File: config.mk
export PLATFORM = ihp-sg13g2
export DESIGN_NAME = cc_pattern_driver
export DESIGN_NICKNAME = d
export VERILOG_FILES = /design/src/rtl/cc_pkg.sv /design/src/rtl/cc_pattern_unpack.sv /design/src/rtl/cc_pattern_driver.sv
export SDC_FILE = /design/constraint.sdc
export NUM_CORES = 1
export LEC_CHECK = 0
export BUFFER_PORTS_ARGS = -buffer_cell sg13g2_buf_4
export CAP_MARGIN = 20
export CORE_MARGIN = 24
export CORE_UTILIZATION = 57
export CTS_CLUSTER_SIZE = 4
export DETAILED_ROUTE_END_ITERATION = 8
export GPL_TIMING_DRIVEN = 1
export HOLD_SLACK_MARGIN = 0.03
export PLACE_DENSITY = 0.85
export SYNTH_ARGS = -nofsm -noshare
export SYNTH_HDL_FRONTEND = slang
export SYNTH_SLANG_ARGS = --single-unit
File: constraint.sdc
create_clock -name clk -period 2.4 [get_ports clk]
set_clock_uncertainty 0.1 [all_clocks]
set_input_delay 0.24 -clock clk [delete_from_list [all_inputs] [get_ports clk]]
set_output_delay 0.24 -clock clk [all_outputs]
set_load 0.02 [all_outputs]
File: src/rtl/cc_pkg.sv
// Shared types and pattern-record layout for the CC pattern driver.
package cc_pkg;

    // Board and test geometry
    localparam int unsigned N_CELLS  = 36;
    localparam int unsigned N_STRIPE = 4;
    localparam int unsigned N_ACT    = 10;
    localparam int unsigned TIMEOUT  = 500;

    // Field widths
    localparam int unsigned PAT_W   = 223;
    localparam int unsigned COLOR_W = 3;
    localparam int unsigned POS_W   = 3;
    localparam int unsigned ACT_W   = 2;
    localparam int unsigned SCORE_W = 7;

    // MSB of each field group; entry 0 of every group sits at its MSB
    localparam int unsigned COLOR_MSB       = 222;
    localparam int unsigned STRIPE_ROW_MSB  = 114;
    localparam int unsigned STRIPE_COL_MSB  = 102;
    localparam int unsigned STRIPE_TYPE_MSB = 90;
    localparam int unsigned ACT_ROW_MSB     = 86;
    localparam int unsigned ACT_COL_MSB     = 56;
    localparam int unsigned ACT_CODE_MSB    = 26;
    localparam int unsigned SCORE_MSB       = 6;

    typedef enum logic [2:0] {
        StIdle,
        StBoard,
        StGap,
        StAct,
        StWait,
        StReport
    } state_e;

endpackage

File: src/rtl/cc_pattern_unpack.sv
// Combinational field select from the latched pattern word by cell/action index.
module cc_pattern_unpack
    import cc_pkg::*;
(
    input  logic [PAT_W-1:0]   pat_i,
    input  logic [5:0]         cell_idx_i,
    input  logic [3:0]         act_idx_i,
    output logic [COLOR_W-1:0] color_o,
    output logic [POS_W-1:0]   stripe_row_o,
    output logic [POS_W-1:0]   stripe_col_o,
    output logic               stripe_type_o,
    output logic [POS_W-1:0]   act_row_o,
    output logic [POS_W-1:0]   act_col_o,
    output logic [ACT_W-1:0]   act_code_o,
    output logic [SCORE_W-1:0] expected_o
);

    // Cell colour and stripe entry; stripe fields read as 0 beyond the stripe list
    always_comb begin
        color_o       = '0;
        stripe_row_o  = '0;
        stripe_col_o  = '0;
        stripe_type_o = 1'b0;
        for (int k = 0; k < N_CELLS; k++) begin
            if (cell_idx_i == 6'(k)) begin
                color_o = pat_i[COLOR_MSB - COLOR_W * k -: COLOR_W];
            end
        end
        for (int k = 0; k < N_STRIPE; k++) begin
            if (cell_idx_i == 6'(k)) begin
                stripe_row_o  = pat_i[STRIPE_ROW_MSB - POS_W * k -: POS_W];
                stripe_col_o  = pat_i[STRIPE_COL_MSB - POS_W * k -: POS_W];
                stripe_type_o = pat_i[STRIPE_TYPE_MSB - k];
            end
        end
    end

    // Action entry selected by action index
    always_comb begin
        act_row_o  = '0;
        act_col_o  = '0;
        act_code_o = '0;
        for (int j = 0; j < N_ACT; j++) begin
            if (act_idx_i == 4'(j)) begin
                act_row_o  = pat_i[ACT_ROW_MSB - POS_W * j -: POS_W];
                act_col_o  = pat_i[ACT_COL_MSB - POS_W * j -: POS_W];
                act_code_o = pat_i[ACT_CODE_MSB - ACT_W * j -: ACT_W];
            end
        end
    end

    assign expected_o = pat_i[SCORE_MSB -: SCORE_W];

endmodule

File: src/rtl/cc_pattern_driver.sv
// Drives one pattern into the CC block (board phase, gap, action phase), then
// waits for the score and reports pass/fail with error bits.
module cc_pattern_driver
    import cc_pkg::*;
(
    input  logic         clk,
    input  logic         rst_n,
    input  logic         pat_valid,
    output logic         pat_ready,
    input  logic [222:0] pat_data,
    output logic         in_valid_1,
    output logic         in_valid_2,
    output logic [2:0]   in_color,
    output logic [5:0]   in_starting_pos,
    output logic         in_stripe,
    output logic [1:0]   in_action,
    input  logic         out_valid,
    input  logic [6:0]   out_score,
    output logic         done,
    output logic         pass,
    output logic [2:0]   err_code,
    output logic [9:0]   pass_count
);

    state_e             state_q, state_d;
    logic [PAT_W-1:0]   pat_q, pat_d;
    logic [5:0]         cell_idx_q, cell_idx_d;
    logic [3:0]         act_idx_q, act_idx_d;
    logic [8:0]         timer_q, timer_d;
    logic [SCORE_W-1:0] score_q, score_d;
    logic               timeout_q, timeout_d;
    logic               err_hold_q, err_hold_d;
    logic [9:0]         pass_count_q, pass_count_d;

    logic [COLOR_W-1:0] u_color;
    logic [POS_W-1:0]   u_stripe_row, u_stripe_col, u_act_row, u_act_col;
    logic               u_stripe_type;
    logic [ACT_W-1:0]   u_act_code;
    logic [SCORE_W-1:0] u_expected;

    logic last_cell, last_act, timer_expired;
    logic report_err2, mismatch, pass_ok;

    cc_pattern_unpack u_unpack (
        .pat_i         (pat_q),
        .cell_idx_i    (cell_idx_q),
        .act_idx_i     (act_idx_q),
        .color_o       (u_color),
        .stripe_row_o  (u_stripe_row),
        .stripe_col_o  (u_stripe_col),
        .stripe_type_o (u_stripe_type),
        .act_row_o     (u_act_row),
        .act_col_o     (u_act_col),
        .act_code_o    (u_act_code),
        .expected_o    (u_expected)
    );

    assign last_cell     = (cell_idx_q == 6'(N_CELLS - 1));
    assign last_act      = (act_idx_q == 4'(N_ACT - 1));
    assign timer_expired = (timer_q == 9'(TIMEOUT - 1));

    // A second out_valid cycle lands in REPORT, so it is folded in live here
    assign report_err2 = err_hold_q | out_valid;
    assign mismatch    = !timeout_q && (score_q != u_expected);
    assign pass_ok     = !timeout_q && !mismatch && !report_err2;

    // State register
    always_ff @(posedge clk) begin
        if (!rst_n) begin
            state_q <= StIdle;
        end else begin
            state_q <= state_d;
        end
    end

    // Next-state logic
    always_comb begin
        state_d = state_q;
        case (state_q)
            StIdle:   if (pat_valid) state_d = StBoard;
            StBoard:  if (last_cell) state_d = StGap;
            StGap:    state_d = StAct;
            StAct:    if (last_act) state_d = StWait;
            StWait:   if (out_valid || timer_expired) state_d = StReport;
            StReport: state_d = StIdle;
            default:  state_d = StIdle;
        endcase
    end

    // Datapath registers
    always_ff @(posedge clk) begin
        if (!rst_n) begin
            pat_q        <= '0;
            cell_idx_q   <= '0;
            act_idx_q    <= '0;
            timer_q      <= '0;
            score_q      <= '0;
            timeout_q    <= 1'b0;
            err_hold_q   <= 1'b0;
            pass_count_q <= '0;
        end else begin
            pat_q        <= pat_d;
            cell_idx_q   <= cell_idx_d;
            act_idx_q    <= act_idx_d;
            timer_q      <= timer_d;
            score_q      <= score_d;
            timeout_q    <= timeout_d;
            err_hold_q   <= err_hold_d;
            pass_count_q <= pass_count_d;
        end
    end

    // Datapath next-state: latch, counters, score capture and error flags
    always_comb begin
        pat_d        = pat_q;
        cell_idx_d   = cell_idx_q;
        act_idx_d    = act_idx_q;
        timer_d      = timer_q;
        score_d      = score_q;
        timeout_d    = timeout_q;
        err_hold_d   = err_hold_q;
        pass_count_d = pass_count_q;
        case (state_q)
            StIdle: begin
                if (pat_valid) begin
                    pat_d      = pat_data;
                    cell_idx_d = '0;
                    act_idx_d  = '0;
                    timer_d    = '0;
                    score_d    = '0;
                    timeout_d  = 1'b0;
                    err_hold_d = 1'b0;
                end
            end
            StBoard: begin
                if (!last_cell) cell_idx_d = cell_idx_q + 6'd1;
                if (out_valid) err_hold_d = 1'b1;
            end
            StGap: begin
                if (out_valid) err_hold_d = 1'b1;
            end
            StAct: begin
                if (!last_act) act_idx_d = act_idx_q + 4'd1;
                if (last_act) timer_d = '0;
                if (out_valid) err_hold_d = 1'b1;
            end
            StWait: begin
                if (out_valid) begin
                    score_d = out_score;
                end else begin
                    timer_d = timer_q + 9'd1;
                    if (timer_expired) timeout_d = 1'b1;
                end
            end
            StReport: begin
                if (pass_ok && (pass_count_q != 10'h3ff)) pass_count_d = pass_count_q + 10'd1;
            end
            default: ;
        endcase
    end

    // Outputs; data buses are zero whenever their valid is low
    always_comb begin
        pat_ready       = 1'b0;
        in_valid_1      = 1'b0;
        in_valid_2      = 1'b0;
        in_color        = '0;
        in_starting_pos = '0;
        in_stripe       = 1'b0;
        in_action       = '0;
        done            = 1'b0;
        pass            = 1'b0;
        err_code        = '0;
        case (state_q)
            StIdle: pat_ready = 1'b1;
            StBoard: begin
                in_valid_1      = 1'b1;
                in_color        = u_color;
                in_starting_pos = {u_stripe_row, u_stripe_col};
                in_stripe       = u_stripe_type;
            end
            StAct: begin
                in_valid_2      = 1'b1;
                in_starting_pos = {u_act_row, u_act_col};
                in_action       = u_act_code;
            end
            StReport: begin
                done     = 1'b1;
                pass     = pass_ok;
                err_code = {report_err2, timeout_q, mismatch};
            end
            default: ;
        endcase
    end

    assign pass_count = pass_count_q;

endmodule

---- Word level (Yosys, flattened, before mapping) ----
Cells that the tools add are included.
operators by class
  mux-type cells .......................... 112
  add/subtract/negate cells ............... 4
  reduce and logical (&&, ||, !) cells .... 26
  bitwise gates (word level) .............. 1
  equal/unequal tests ..................... 62
operators by type and width
  operator                                                               count
  3-bit 2-to-1 mux                                                       70
  6-bit by 5-bit equality test with 1-bit output, second input constant  16
  6-bit by 4-bit equality test with 1-bit output, second input constant  8
  9-bit 2-to-1 mux                                                       3
  9-bit one-hot mux with 3 select lines                                  1
  6-bit by 3-bit equality test with 1-bit output, second input constant  4
  6-bit equality test, second input constant                             4
  6-bit one-hot mux with 2 select lines                                  2
  2-bit 2-to-1 mux                                                       11
  2-bit != test, second input constant                                   9
  4-bit by 3-bit equality test with 1-bit output, second input constant  4
  3-bit one-hot mux with 5 select lines                                  1
  1-bit 2-to-1 mux                                                       14
  7-bit 2-to-1 mux                                                       2
  7-bit one-hot mux with 2 select lines                                  1
  6-bit by 2-bit equality test with 1-bit output, second input constant  2
  6-bit 2-to-1 mux                                                       2
  3-bit AND reduction                                                    4
  4-bit AND reduction                                                    3
  10-bit by 1-bit adder with 10-bit output, second input constant        1
  10-bit != test, second input constant                                  1
  9-bit by 1-bit adder with 9-bit output, second input constant          1
  9-bit equality test, second input constant                             1
  4-bit by 2-bit equality test with 1-bit output, second input constant  2
  24 further kinds                                                       38
storage, ports and cells
  bits of input ports ..................... 234
  output and inout port bits .............. 30
  register bits after elaboration ......... 264
  logic and storage cells ................. 214

---- Longest topological paths before layout ----
Gate-level depths: netlist (run 1).
  depth after elaboration ................. 38
  depth in mapped cells ................... 10

---- By module ----
Synthesis (run 1) repeated with hierarchy kept, for this count alone.
unflattened totals
  cells, all modules ...................... 1,649
  area, all modules ....................... 25,641.1 um2
modules (own cells, without submodules)
  module             seq. area each (um2)  area each (um2)  instances  cells an instance
  cc_pattern_driver  12,933.0              21,485.8         1          1,289
  cc_pattern_unpack  0.0                   4,155.2          1          360

---- Least setup slack after synthesis (run 1) ----
No wires, ideal clock.
  path kind ............................... register to output
  start ................................... register cell_idx_q[2]
  end ..................................... output in_color[1]
  data arrival time ....................... 1.106 ns
  stages on the path, launching flop included .. 9
  required time ........................... 2.060 ns
  path buffers ............................ 2
  path slack .............................. 0.954 ns
  cells stage by stage .................... dfrbpq_1 > buf_4 > nor3_2 > and2_1 > buf_8 > a221oi_1 > nand3b_1 > a21o_1 > a21oi_1
on the way
  word-level cells in the longest chain between the ends .. 38
ends and longest elaborated chain
  item                             line                      text
  from (decl)                      cc_pattern_driver.sv:27   logic [5:0] cell_idx_q, cell_idx_d;
  from (signal assigned)           cc_pattern_driver.sv:103  cell_idx_q <= cell_idx_d;
  6-bit zero test                  cc_pattern_unpack.sv:25   if (cell_idx_i == 6'(k)) begin
  3-bit 2-to-1 mux (35 in series)  cc_pattern_unpack.sv:25
  3-bit 2-to-1 mux *               cc_pattern_unpack.sv:25
  3-bit 2-to-1 mux *               cc_pattern_driver.sv:174  case (state_q)
  to (decl)                        cc_pattern_driver.sv:13   output logic [2:0] in_color,
Every way passes the cells marked *; elsewhere a longest branch is shown, timed or not.

---- Final worst setup path (run 1) ----
  start ................................... register cell_idx_q[5]
  end ..................................... output in_color[1]
Same word-level chain as after synthesis.

==> results of run 1 <==
[flip-flops by register name, indices dropped and copies added, names as in the netlist]
signal	cells
score_q	7
act_idx_q	4
cell_idx_q	6
timeout_q	1
timer_q	9
pass_count	10
err_hold_q	1
pat_q	223
state_q	3
[stage by stage]
step	utilization [%]	setup TNS [ns]	std cells	cell area [um2]	hold WS (ns)
floorplan	-	0	1585	27400	0.182
global placement	70.9	0	1868	31100	0.179
detailed placement	70.9	0	1868	31100	0.182
CTS	89.3	0	2192	39200	0.0308
global route	89.6	-0.237	2198	39300	0.00655
finish	89.6	-0.0608	2198	39300	0.0452
[cell type report]
class / instances / area [um2] / area share (%)
tie: 264 / 1920 / 4.87
timing repair buffer: 626 / 8590 / 21.8
sequential: 264 / 12900 / 32.9
inverter: 27 / 167 / 0.424
multi-input combinational: 918 / 11300 / 28.8
clock buffer: 97 / 4380 / 11.1
antenna: 2 / 10.9 / 0.0277
[final timing paths]
path                               from                       to  slack [ns]  depth (start not counted)
min                        pat_data[99]   pat_q[99]$_SDFFE_PN0P_        0.05                          3
max reg2reg     state_q[2]$_SDFFE_PN0P_  pat_q[212]$_SDFFE_PN0P_        0.33                          8
min reg2reg     state_q[2]$_SDFFE_PN0P_  state_q[1]$_SDFFE_PN0P_        0.21                          1
max          cell_idx_q[5]$_SDFFE_PN0P_              in_color[1]       -0.06                          9
[power breakdown]
group	total (mW)	switching [mW]	internal, mW
sequential	6.41	0.141	6.27
clock	8.05	2.24	5.81
combinational	1.39	0.576	0.813
[layout by cell type, fill, tap and decap left out, types with 9 or more instances in the layout]
| cell type | count |
|---|---|
| a21oi_1 | 50 |
| a221oi_1 | 15 |
| a22oi_1 | 38 |
| and2_1 | 249 |
| buf_1 | 119 |
| buf_16 | 96 |
| buf_2 | 11 |
| buf_4 | 266 |
| dfrbpq_1 | 263 |
| dlygate4sd3_1 | 228 |
| inv_1 | 24 |
| mux2_1 | 254 |
| mux4_1 | 11 |
| nand2_1 | 30 |
| nand2b_1 | 13 |
| nand3_1 | 45 |
| nand4_1 | 15 |
| nor2_1 | 43 |
| nor2b_1 | 26 |
| nor3_1 | 16 |
| o21ai_1 | 30 |
| tiehi | 264 |
| xnor2_1 | 17 |
| xor2_1 | 9 |
[tightest hold or removal path, cell delays in order]
cell and delay (ns):
buf_4 0.06, mux2_1 0.13, and2_1 0.08
[timing repair]
action                                 4_1_cts  5_1_grt
gates resized for setup                      1       24
setup buffers                                0        3
setup endpoints to repair                    1        9
hold buffers                               227        1
pin swaps                                    0        1
endpoints found under the hold margin      226        1
[per-layer routing]
metal | GRT usage (%) | wire (um) | vias up
Metal1 | - | - | 6266
Metal5 | 0 | 426 | -
Metal3 | 20.4 | 31800 | 1590
Metal4 | 4.66 | 15900 | 88
Metal2 | 45.5 | 46400 | 7424
[logic make-up (layout without fill, tap and decap cells)]
kind of cell | after synthesis | after routing
other | 1 | 266
XOR/XNOR | 26 | 26
multiplexers | 265 | 265
AO/OA/AOI/OAI | 141 | 141
buffers and inverters | 139 | 750
flip-flops | 264 | 264
AND/OR/NAND/NOR | 486 | 486
==> metrics.csv, run 1 <==
stage,metric,value,unit
outcome,status,finished with violations,
outcome,violations,"fanout limit, setup timing",
clock_tree,clock_path_buffers,3,
setup_path,cp_common_cell,buf_4,
timing,drv_fanout,1,
floorplan,chipWidth,260,um
global_routing,track_usage,16.9,%
setup_path,cp.arrival,2.12,ns
synth,synth_comb_area_leader,multiplexers,
placed_design,gp_congestion,0.579,
clock_tree,root_buffer,buf_8,
cells_and_area,nets,2418,
power,vdd_ir_drop_max,10100,uV
synth,yosys-mux-area-fraction,19.7,%
setup_path,crit_path_end_kind,output pin,
synth,synth_compound_area_share,5.70,%
timing,worst_slack,-0.0608,ns
cells_and_area,area_growth,54.2,%
route,finalWirelength,94500,um
global_routing,grt_max_degree,17,
synth,syn_area_per_cell,19.3,um2
synth,yosysWarningCount,1,
timing,finalCritPeriodShare,103,%
synth,synth_top_area_share,50.7,%
synth,synth_area,0.0255,mm2
clock_tree,clock_latency,0.40,ns
timing,setup_viol,1,
cells_and_area,drive_above_1_share,18.3,%
job,max_cap_violations,0,
global_routing,grt_pass1_vias,14400,
global_routing,antenna_found_initial,2,
timing,tightest_slew,0.493,ns
setup_path,start_kind,flip-flop,
power,pwr_density_cell,403,mW/mm2
power,leakage,774,nW
setup_path,critical_path_class,flip-flop to output pin,
synth,synth_top_cell_by_area,dfrbpq_1,
setup_path,cp.buffers_inverters,3,
hold_path,hold_path_class,input port to flip-flop,
floorplan,dieArea,0.0674,mm2
synth,synth_area_leaders,"dfrbpq_1 51%, mux2_1 18%, and2_1 8.9%, a21oi_1 1.8%, mux4_1 1.6%",
timing,max_freq,0.406,GHz
setup_path,crit_slowest_cell,dfrbpq_1,
synth,synth-seq-cells,264,
synth,ys_seq_area_share,50.7,%
route,wl_per_cell,43.0,um
placed_design,place_hpwl,47700,um
route,viasPerCell,6.99,
setup_path,critical-path-top-delay-family,simple AND/OR/NAND/NOR gates,
timing,slew_viol_final,0,
synth,yosysUniqueCellTypes,39,
setup_path,cpPeakStageDelay,0.29,ns
placed_design,pre_cts_slack,0.440,ns
synth,synthSimpleGateAreaFrac,17.4,%
floorplan,fp.dieH,260,um
setup_path,crit_chain,buf_4 > nor2b_2 > buf_1 > and2_1 > nand3_1 > nand4_1 > nor4_2 > a21oi_1 > buf_4,
synth,synthCells,1322,
power,p_total,15.9,mW
clock_tree,path_clk_slew,0.02,ns
route,antenna_left,0,
timing,report.final.hold_viol_count,0,
floorplan,ios,264,
timing,min_period,2.46,ns
placed_design,io_buffers,263,
clock_tree,htreeDepth,4,
route,remaining_drc_errors,0,
route,num_vias,15400,
synth,netlist_top_cells_count,"264 x dfrbpq_1, 254 x mux2_1, 251 x and2_1, 51 x a21oi_1, 48 x buf_1",
clock_tree,cts_made_buffers,83,
setup_path,worst-path-max-fanout,8,
floorplan,core_area,0.0439,mm2
floorplan,start_util,58.1,%
setup_path,required,2.06,ns
global_routing,grt_overflow,0,
route,drt_first_iter_violations,2068,
synth,synth_xor_area_share,1.48,%
floorplan,num_tap_cells,0,
synth,synth_most_common_cell,dfrbpq_1,
timing,slew_headroom,80.3,%
cells_and_area,n_fill_cell,1007,
global_routing,grt_pass1_wl,126000,um
route,first_pass_iters,5,
clock_tree,clock-sinks,264,
clock_tree,cts_tree,built,
floorplan,row_count,55,
synth,synthFlopType,dfrbpq_1,
(Power assumes the default switching activity.)
==> run 2, diff against run 1 <==
- CTS_BUF_LIST: not set -> sg13g2_buf_4
- TNS_END_PERCENT: not set -> 20
==> run 2 against run 1 <==
Compared with the run above: the run ends with fanout limit unresolved; sequential power is 0.8% lower; cell count is 0.32% higher; clock power is 65% lower; critical endpoint is now in_color[0]; largest cell class unchanged.
==> metrics.csv, run 2 (synthesized netlist as in run 1, its figures left out) <==
stage,metric,value,unit,change
cells_and_area,final_common_cell,buf_4,,unchanged
power,vdd_ir_drop_max,3430,uV,was 10100 uV
route,antenna_left,0,,unchanged
setup_path,cp.arrival,1.97,ns,was 2.12 ns
clock_tree,root_buffer,buf_4,,was buf_8
placed_design,gp_congestion,0.579,,unchanged
floorplan,fp.dieH,260,um,unchanged
floorplan,chipWidth,260,um,unchanged
power,pwr_density_cell,287,mW/mm2,was 403 mW/mm2
clock_tree,clock-sinks,264,,unchanged
clock_tree,cts_made_buffers,84,,was 83
timing,drv_fanout,1,,unchanged
clock_tree,clock_path_buffers,3,,unchanged
global_routing,track_usage,14.6,%,was 16.9%
job,max_cap_violations,0,,unchanged
route,remaining_drc_errors,0,,unchanged
timing,setup_viol,0,,was 1
route,first_pass_iters,5,,unchanged
cells_and_area,largest_register,pat_q,,unchanged
timing,report.final.hold_viol_count,0,,unchanged
global_routing,grt_max_degree,17,,unchanged
cells_and_area,drive_above_1_share,18.2,%,was 18.3%
global_routing,grt_pass1_wl,111000,um,was 126000 um
route,routedLengthmetal2,41500,um,was 46400 um
cells_and_area,n_fill_cell,1374,,was 1007
global_routing,grt_pass1_vias,13400,,was 14400
floorplan,row_count,55,,unchanged
floorplan,num_tap_cells,0,,unchanged
route,drt_first_iter_violations,1286,,was 2068
cells_and_area,area_growth,42.8,%,was 54.2%
global_routing,antenna_found_initial,1,,was 2
power,leakage,825,nW,was 774 nW
setup_path,worst-path-max-fanout,8,,unchanged
timing,finalCritPeriodShare,96.3,%,was 103%
setup_path,crit_path_start,cell_idx_q[4]$_SDFFE_PN0P_,,was cell_idx_q[5]$_SDFFE_PN0P_
cells_and_area,layout_common_cells,"361 x buf_4, 264 x tiehi, 262 x dfrbpq_1",,"was 266 x buf_4, 264 x tiehi, 263 x dfrbpq_1"
route,finalWirelength,76900,um,was 94500 um
setup_path,crit_path_end_kind,output pin,,unchanged
clock_tree,path_clk_slew,0.04,ns,was 0.02 ns
outcome,violations,fanout limit,,"was fanout limit, setup timing"
floorplan,start_util,58.1,%,unchanged
clock_tree,cts_tree,built,,unchanged
cells_and_area,nets,2424,,was 2418
route,routed-wl-metal4,7710,um,was 15900 um
outcome,status,finished with violations,,unchanged
timing,tightest_slew,0.469,ns,was 0.493 ns
route,num_vias,13700,,was 15400
setup_path,critical_path_class,flip-flop to output pin,,unchanged
floorplan,ios,264,,unchanged
placed_design,place_hpwl,47700,um,unchanged
timing,slew_viol_final,0,,unchanged
power,p_total,10.5,mW,was 15.9 mW
timing,slew_headroom,81.3,%,was 80.3%
floorplan,dieArea,0.0674,mm2,unchanged
hold_path,hold_path_class,flip-flop to flip-flop,,was input port to flip-flop
global_routing,grt_overflow,0,,unchanged
cells_and_area,largest_reg_flops,223,,unchanged
setup_path,required,2.06,ns,about the same
timing,hold_ws,0.206,ns,was 0.0452 ns
clock_tree,clock_latency,0.43,ns,was 0.40 ns
setup_path,start_kind,flip-flop,,unchanged
timing,max_freq,0.433,GHz,was 0.406 GHz
route,wl_per_cell,34.9,um,was 43.0 um
cells_and_area,fin_area,0.0364,mm2,was 0.0393 mm2
hold_path,hp-start,state_q[2]$_SDFFE_PN0P_,,was pat_data[99]
setup_path,r2r-start,state_q[2]$_SDFFE_PN0P_,,unchanged
placed_design,postPlaceCellArea,0.0311,mm2,unchanged
placed_design,io_buffers,263,,unchanged
timing,rsz0062_at_grt,true,,
floorplan,core_area,0.0439,mm2,unchanged
timing,min_period,2.31,ns,was 2.46 ns
route,viasPerCell,6.19,,was 6.99
route,metal3WireLength,27600,um,was 31800 um
clock_tree,htreeDepth,4,,unchanged
-- run 2: cell count changes in the layout (fill, tap and decap cells not counted), sizes merged --
cell,previous run,this run
dlygate4sd3,228,233
antennanp,2,1
inv,27,30
-- run 2: metrics by stage --
stage | util (%) | setup WS [ns] | cells | setup TNS, ns
after floorplan | - | 0.954 | 1585 | 0
after global placement | 70.9 | 0.535 | 1868 | 0
after detailed placement | 70.9 | 0.440 | 1868 | 0
after CTS | 82.8 | 0.0399 | 2200 | 0
after global routing | 83.0 | -0.0195 | 2205 | -0.0195
final | 83.0 | 0.0889 | 2205 | 0
-- run 2: metal layers --
layer | track usage [%] | vias up | share of wire [%]
Metal5 | 0 | - | 0.14
Metal4 | 2.40 | 15 | 10
Metal3 | 18.5 | 877 | 36
Metal2 | 40.2 | 6469 | 54
Metal1 | - | 6290 | -
-- run 2: worst max-delay path, stage by stage (launching register included) --
cell and delay, ns:
dfrbpq_1 0.27, buf_2 0.18, buf_2 0.16, mux2_1 0.19, a22oi_1 0.09, a221oi_1 0.12, nor4_1 0.23, a21oi_2 0.17
buf_4 0.13
-- run 2: final cells by class --
class                           instances  area [um2]  share of cell area, %
Timing Repair Buffer                  631        8660                   23.8
Clock buffer                           97        1410                   3.86
Multi-Input combinational cell        918       11300                   31.1
Clock inverter                          3        18.1                 0.0498
Inverter                               27         169                  0.463
Sequential cell                       264       12900                   35.5
Tie cell                              264        1920                   5.26
Antenna cell                            1        5.44                 0.0149
-- run 2: power by group --
part	switching [mW]	internal [mW]
clock	1.31	1.48
sequential	0.123	6.24
combinational	0.510	0.816
total	1.94	8.53
-- run 2: worst paths after layout --
path	endpoint	slack [ns]	cells after the start
setup reg to reg	pat_q[212]$_SDFFE_PN0P_	0.33	8
hold / removal	state_q[1]$_SDFFE_PN0P_	0.21	1
hold reg to reg	state_q[1]$_SDFFE_PN0P_	0.21	1
setup / recovery	in_color[0]	0.09	8
-- run 2: repair_timing --
action                                  in CTS  in global routing
endpoints found under the hold margin      231                  1
hold buffers                               232                  1
setup buffers                                0                  3
endpoints found under the setup margin       1                  7
gates resized for setup                      1                 21
pin swaps                                    0                  3
==> run 3, diff against run 2 <==
- PLACE_DENSITY: 0.85 -> 0.91
- REMOVE_ABC_BUFFERS: not set -> 1
==> run 3 against run 2 <==
Compared with the run above: the flow still finishes with violations (fanout limit); largest cell class unchanged; die area unchanged; routed wire length decreased by 0.82%; combinational power about the same; highest routed layer unchanged; register-to-register slack better by 0.10 ns; final area fell by 0.13%.
==> metrics.csv, run 3 (synthesized netlist as in run 1, its figures left out) <==
stage,metric,value,unit,change
floorplan,ios,264,,unchanged
clock_tree,htreeDepth,4,,unchanged
global_routing,grt_pass1_wl,111000,um,about the same
placed_design,gp_congestion,0.576,,was 0.579
placed_design,io_buffers,263,,unchanged
cells_and_area,multiInputGateArea,0.0113,mm2,about the same
route,drt_first_iter_violations,1114,,was 1286
timing,slew_viol_final,0,,unchanged
clock_tree,path_clk_slew,0.04,ns,about the same
timing,finalCritPeriodShare,95.2,%,was 96.3%
cells_and_area,final_common_cell,buf_4,,unchanged
placed_design,pre_cts_slack,0.523,ns,was 0.440 ns
floorplan,start_util,58.1,%,unchanged
clock_tree,clock-sinks,264,,unchanged
clock_tree,clock_path_buffers,3,,unchanged
cells_and_area,area_growth,42.6,%,was 42.8%
outcome,violations,fanout limit,,unchanged
hold_path,hold_path_class,input port to flip-flop,,was flip-flop to flip-flop
timing,report.final.hold_viol_count,0,,unchanged
global_routing,grt_max_degree,17,,unchanged
timing,rsz0062_at_grt,true,,unchanged
clock_tree,root_buffer,buf_4,,unchanged
route,first_pass_iters,5,,unchanged
placed_design,placed_cells,1866,,was 1868
floorplan,row_count,55,,unchanged
floorplan,core_area,0.0439,mm2,unchanged
route,viasPerCell,6.16,,was 6.19
cells_and_area,drive_above_1_share,18.2,%,about the same
setup_path,start_kind,flip-flop,,unchanged
clock_tree,post-cts-setup-buffer-count,0,,unchanged
route,finalWirelength,76300,um,was 76900 um
floorplan,num_tap_cells,0,,unchanged
timing,max_freq,0.438,GHz,was 0.433 GHz
timing,tightest_slew,0.547,ns,was 0.469 ns
cells_and_area,nets,2421,,was 2424
route,wl_per_cell,34.7,um,was 34.9 um
clock_tree,cts_tree,built,,unchanged
cells_and_area,seq_area,0.0129,mm2,unchanged
cells_and_area,n_fill_cell,1386,,was 1374
route,remaining_drc_errors,0,,unchanged
cells_and_area,antenna_cells,0,,was 1
global_routing,grt_pass1_vias,13400,,about the same
power,leakage,831,nW,was 825 nW
global_routing,antenna_found_initial,0,,was 1
outcome,status,finished with violations,,unchanged
timing,min_period,2.28,ns,was 2.31 ns
route,antenna_left,0,,unchanged
timing,setup_viol,0,,unchanged
timing,drv_fanout,1,,unchanged
power,pwr_density_cell,286,mW/mm2,was 287 mW/mm2
cells_and_area,layout_common_cells,"360 x buf_4, 264 x tiehi, 262 x dfrbpq_1",,"was 361 x buf_4, 264 x tiehi, 262 x dfrbpq_1"
setup_path,critical_path_class,flip-flop to output pin,,unchanged
job,max_cap_violations,0,,unchanged
cells_and_area,largest_register,pat_q,,unchanged
timing,worst_slack,0.116,ns,was 0.0889 ns
power,vdd_ir_drop_max,7810,uV,was 3430 uV
setup_path,cp.arrival,1.94,ns,was 1.97 ns
floorplan,dieArea,0.0674,mm2,unchanged
cells_and_area,post-route-util,82.9,%,was 83.0%
route,num_vias,13600,,was 13700
placed_design,place_hpwl,48300,um,was 47700 um
cells_and_area,fin_cells,2199,,was 2205
global_routing,track_usage,14.5,%,was 14.6%
placed_design,postPlaceCellArea,0.0311,mm2,about the same
clock_tree,cts_made_buffers,83,,was 84
floorplan,chipWidth,260,um,unchanged
timing,slew_headroom,78.2,%,was 81.3%
cells_and_area,fin_area,0.0364,mm2,about the same
setup_path,worst-path-max-fanout,8,,unchanged
floorplan,fp.dieH,260,um,unchanged
timing,hold_ws,0.0600,ns,was 0.206 ns
global_routing,grt_overflow,0,,unchanged
cells_and_area,largest_reg_flops,223,,unchanged
setup_path,required,2.06,ns,about the same
clock_tree,clock_latency,0.43,ns,about the same
setup_path,crit_path_end_kind,output pin,,unchanged
run 3: cell types whose count changed in the layout (fill, tap and decap cells not counted), sizes merged:
cell	change
buf	-5
dlygate4sd3	+3
inv	-3
antennanp	-1
run 3: final cells by class:
cell class	count	area share, %
sequential	264	35.5
multi-input combinational	918	31.1
timing repair buffer	629	23.7
tie	264	5.26
clock buffer	97	3.87
inverter	27	0.459
run 3: layer usage:
| layer | routed length, um | share of wire [%] | vias to the layer above | track usage (%) |
|---|---|---|---|---|
| Metal1 | - | - | 6277 | - |
| Metal2 | 40500 | 53 | 6402 | 39.5 |
| Metal3 | 27800 | 36 | 857 | 18.4 |
| Metal4 | 8010 | 10 | 14 | 2.80 |
| Metal5 | 47 | 0.062 | - | 0 |
run 3: path summary, 6_finish.rpt:
check | from | endpoint | slack, ns | cells after the start
setup / recovery | act_idx_q[2]$_SDFFE_PN0P_ | in_starting_pos[2] | 0.12 | 9
hold / removal | rst_n | pat_q[167]$_SDFFE_PN0P_ | 0.06 | 3
setup reg to reg | state_q[2]$_SDFFE_PN0P_ | pat_q[90]$_SDFFE_PN0P_ | 0.43 | 8
hold reg to reg | score_q[1]$_SDFFE_PN0P_ | score_q[1]$_SDFFE_PN0P_ | 0.23 | 2
run 3: per-stage QoR:
step | TNS (ns) | total power, mW
finish | 0 | 10.4
global route | -0.0116 | 10.7
CTS | 0 | 10.2
detailed placement | 0 | 7.40
global placement | 0 | 7.37
floorplan | -535.65 | 7.25
run 3: where the power goes:
group,switching (mW),internal [mW],total (mW)
clock network,1.26,1.47,2.73
logic,0.500,0.817,1.32
registers,0.117,6.24,6.36
total,1.87,8.53,10.4
run 3: worst max-delay path, cell delays in order, from the launching register on:
cell and delay, ns:
dfrbpq_1 0.32, buf_1 0.21, buf_2 0.18, and2_1 0.15
a221oi_1 0.11, a21oi_1 0.13, nor2b_1 0.13, nor4_1 0.05
o21ai_1 0.10, buf_4 0.14
run 3: what timing repair did:
item	CTS	global route
hold buffers	235	1
endpoints found under the hold margin	231	1
endpoints found under the setup margin	0	7
resized for setup	0	14
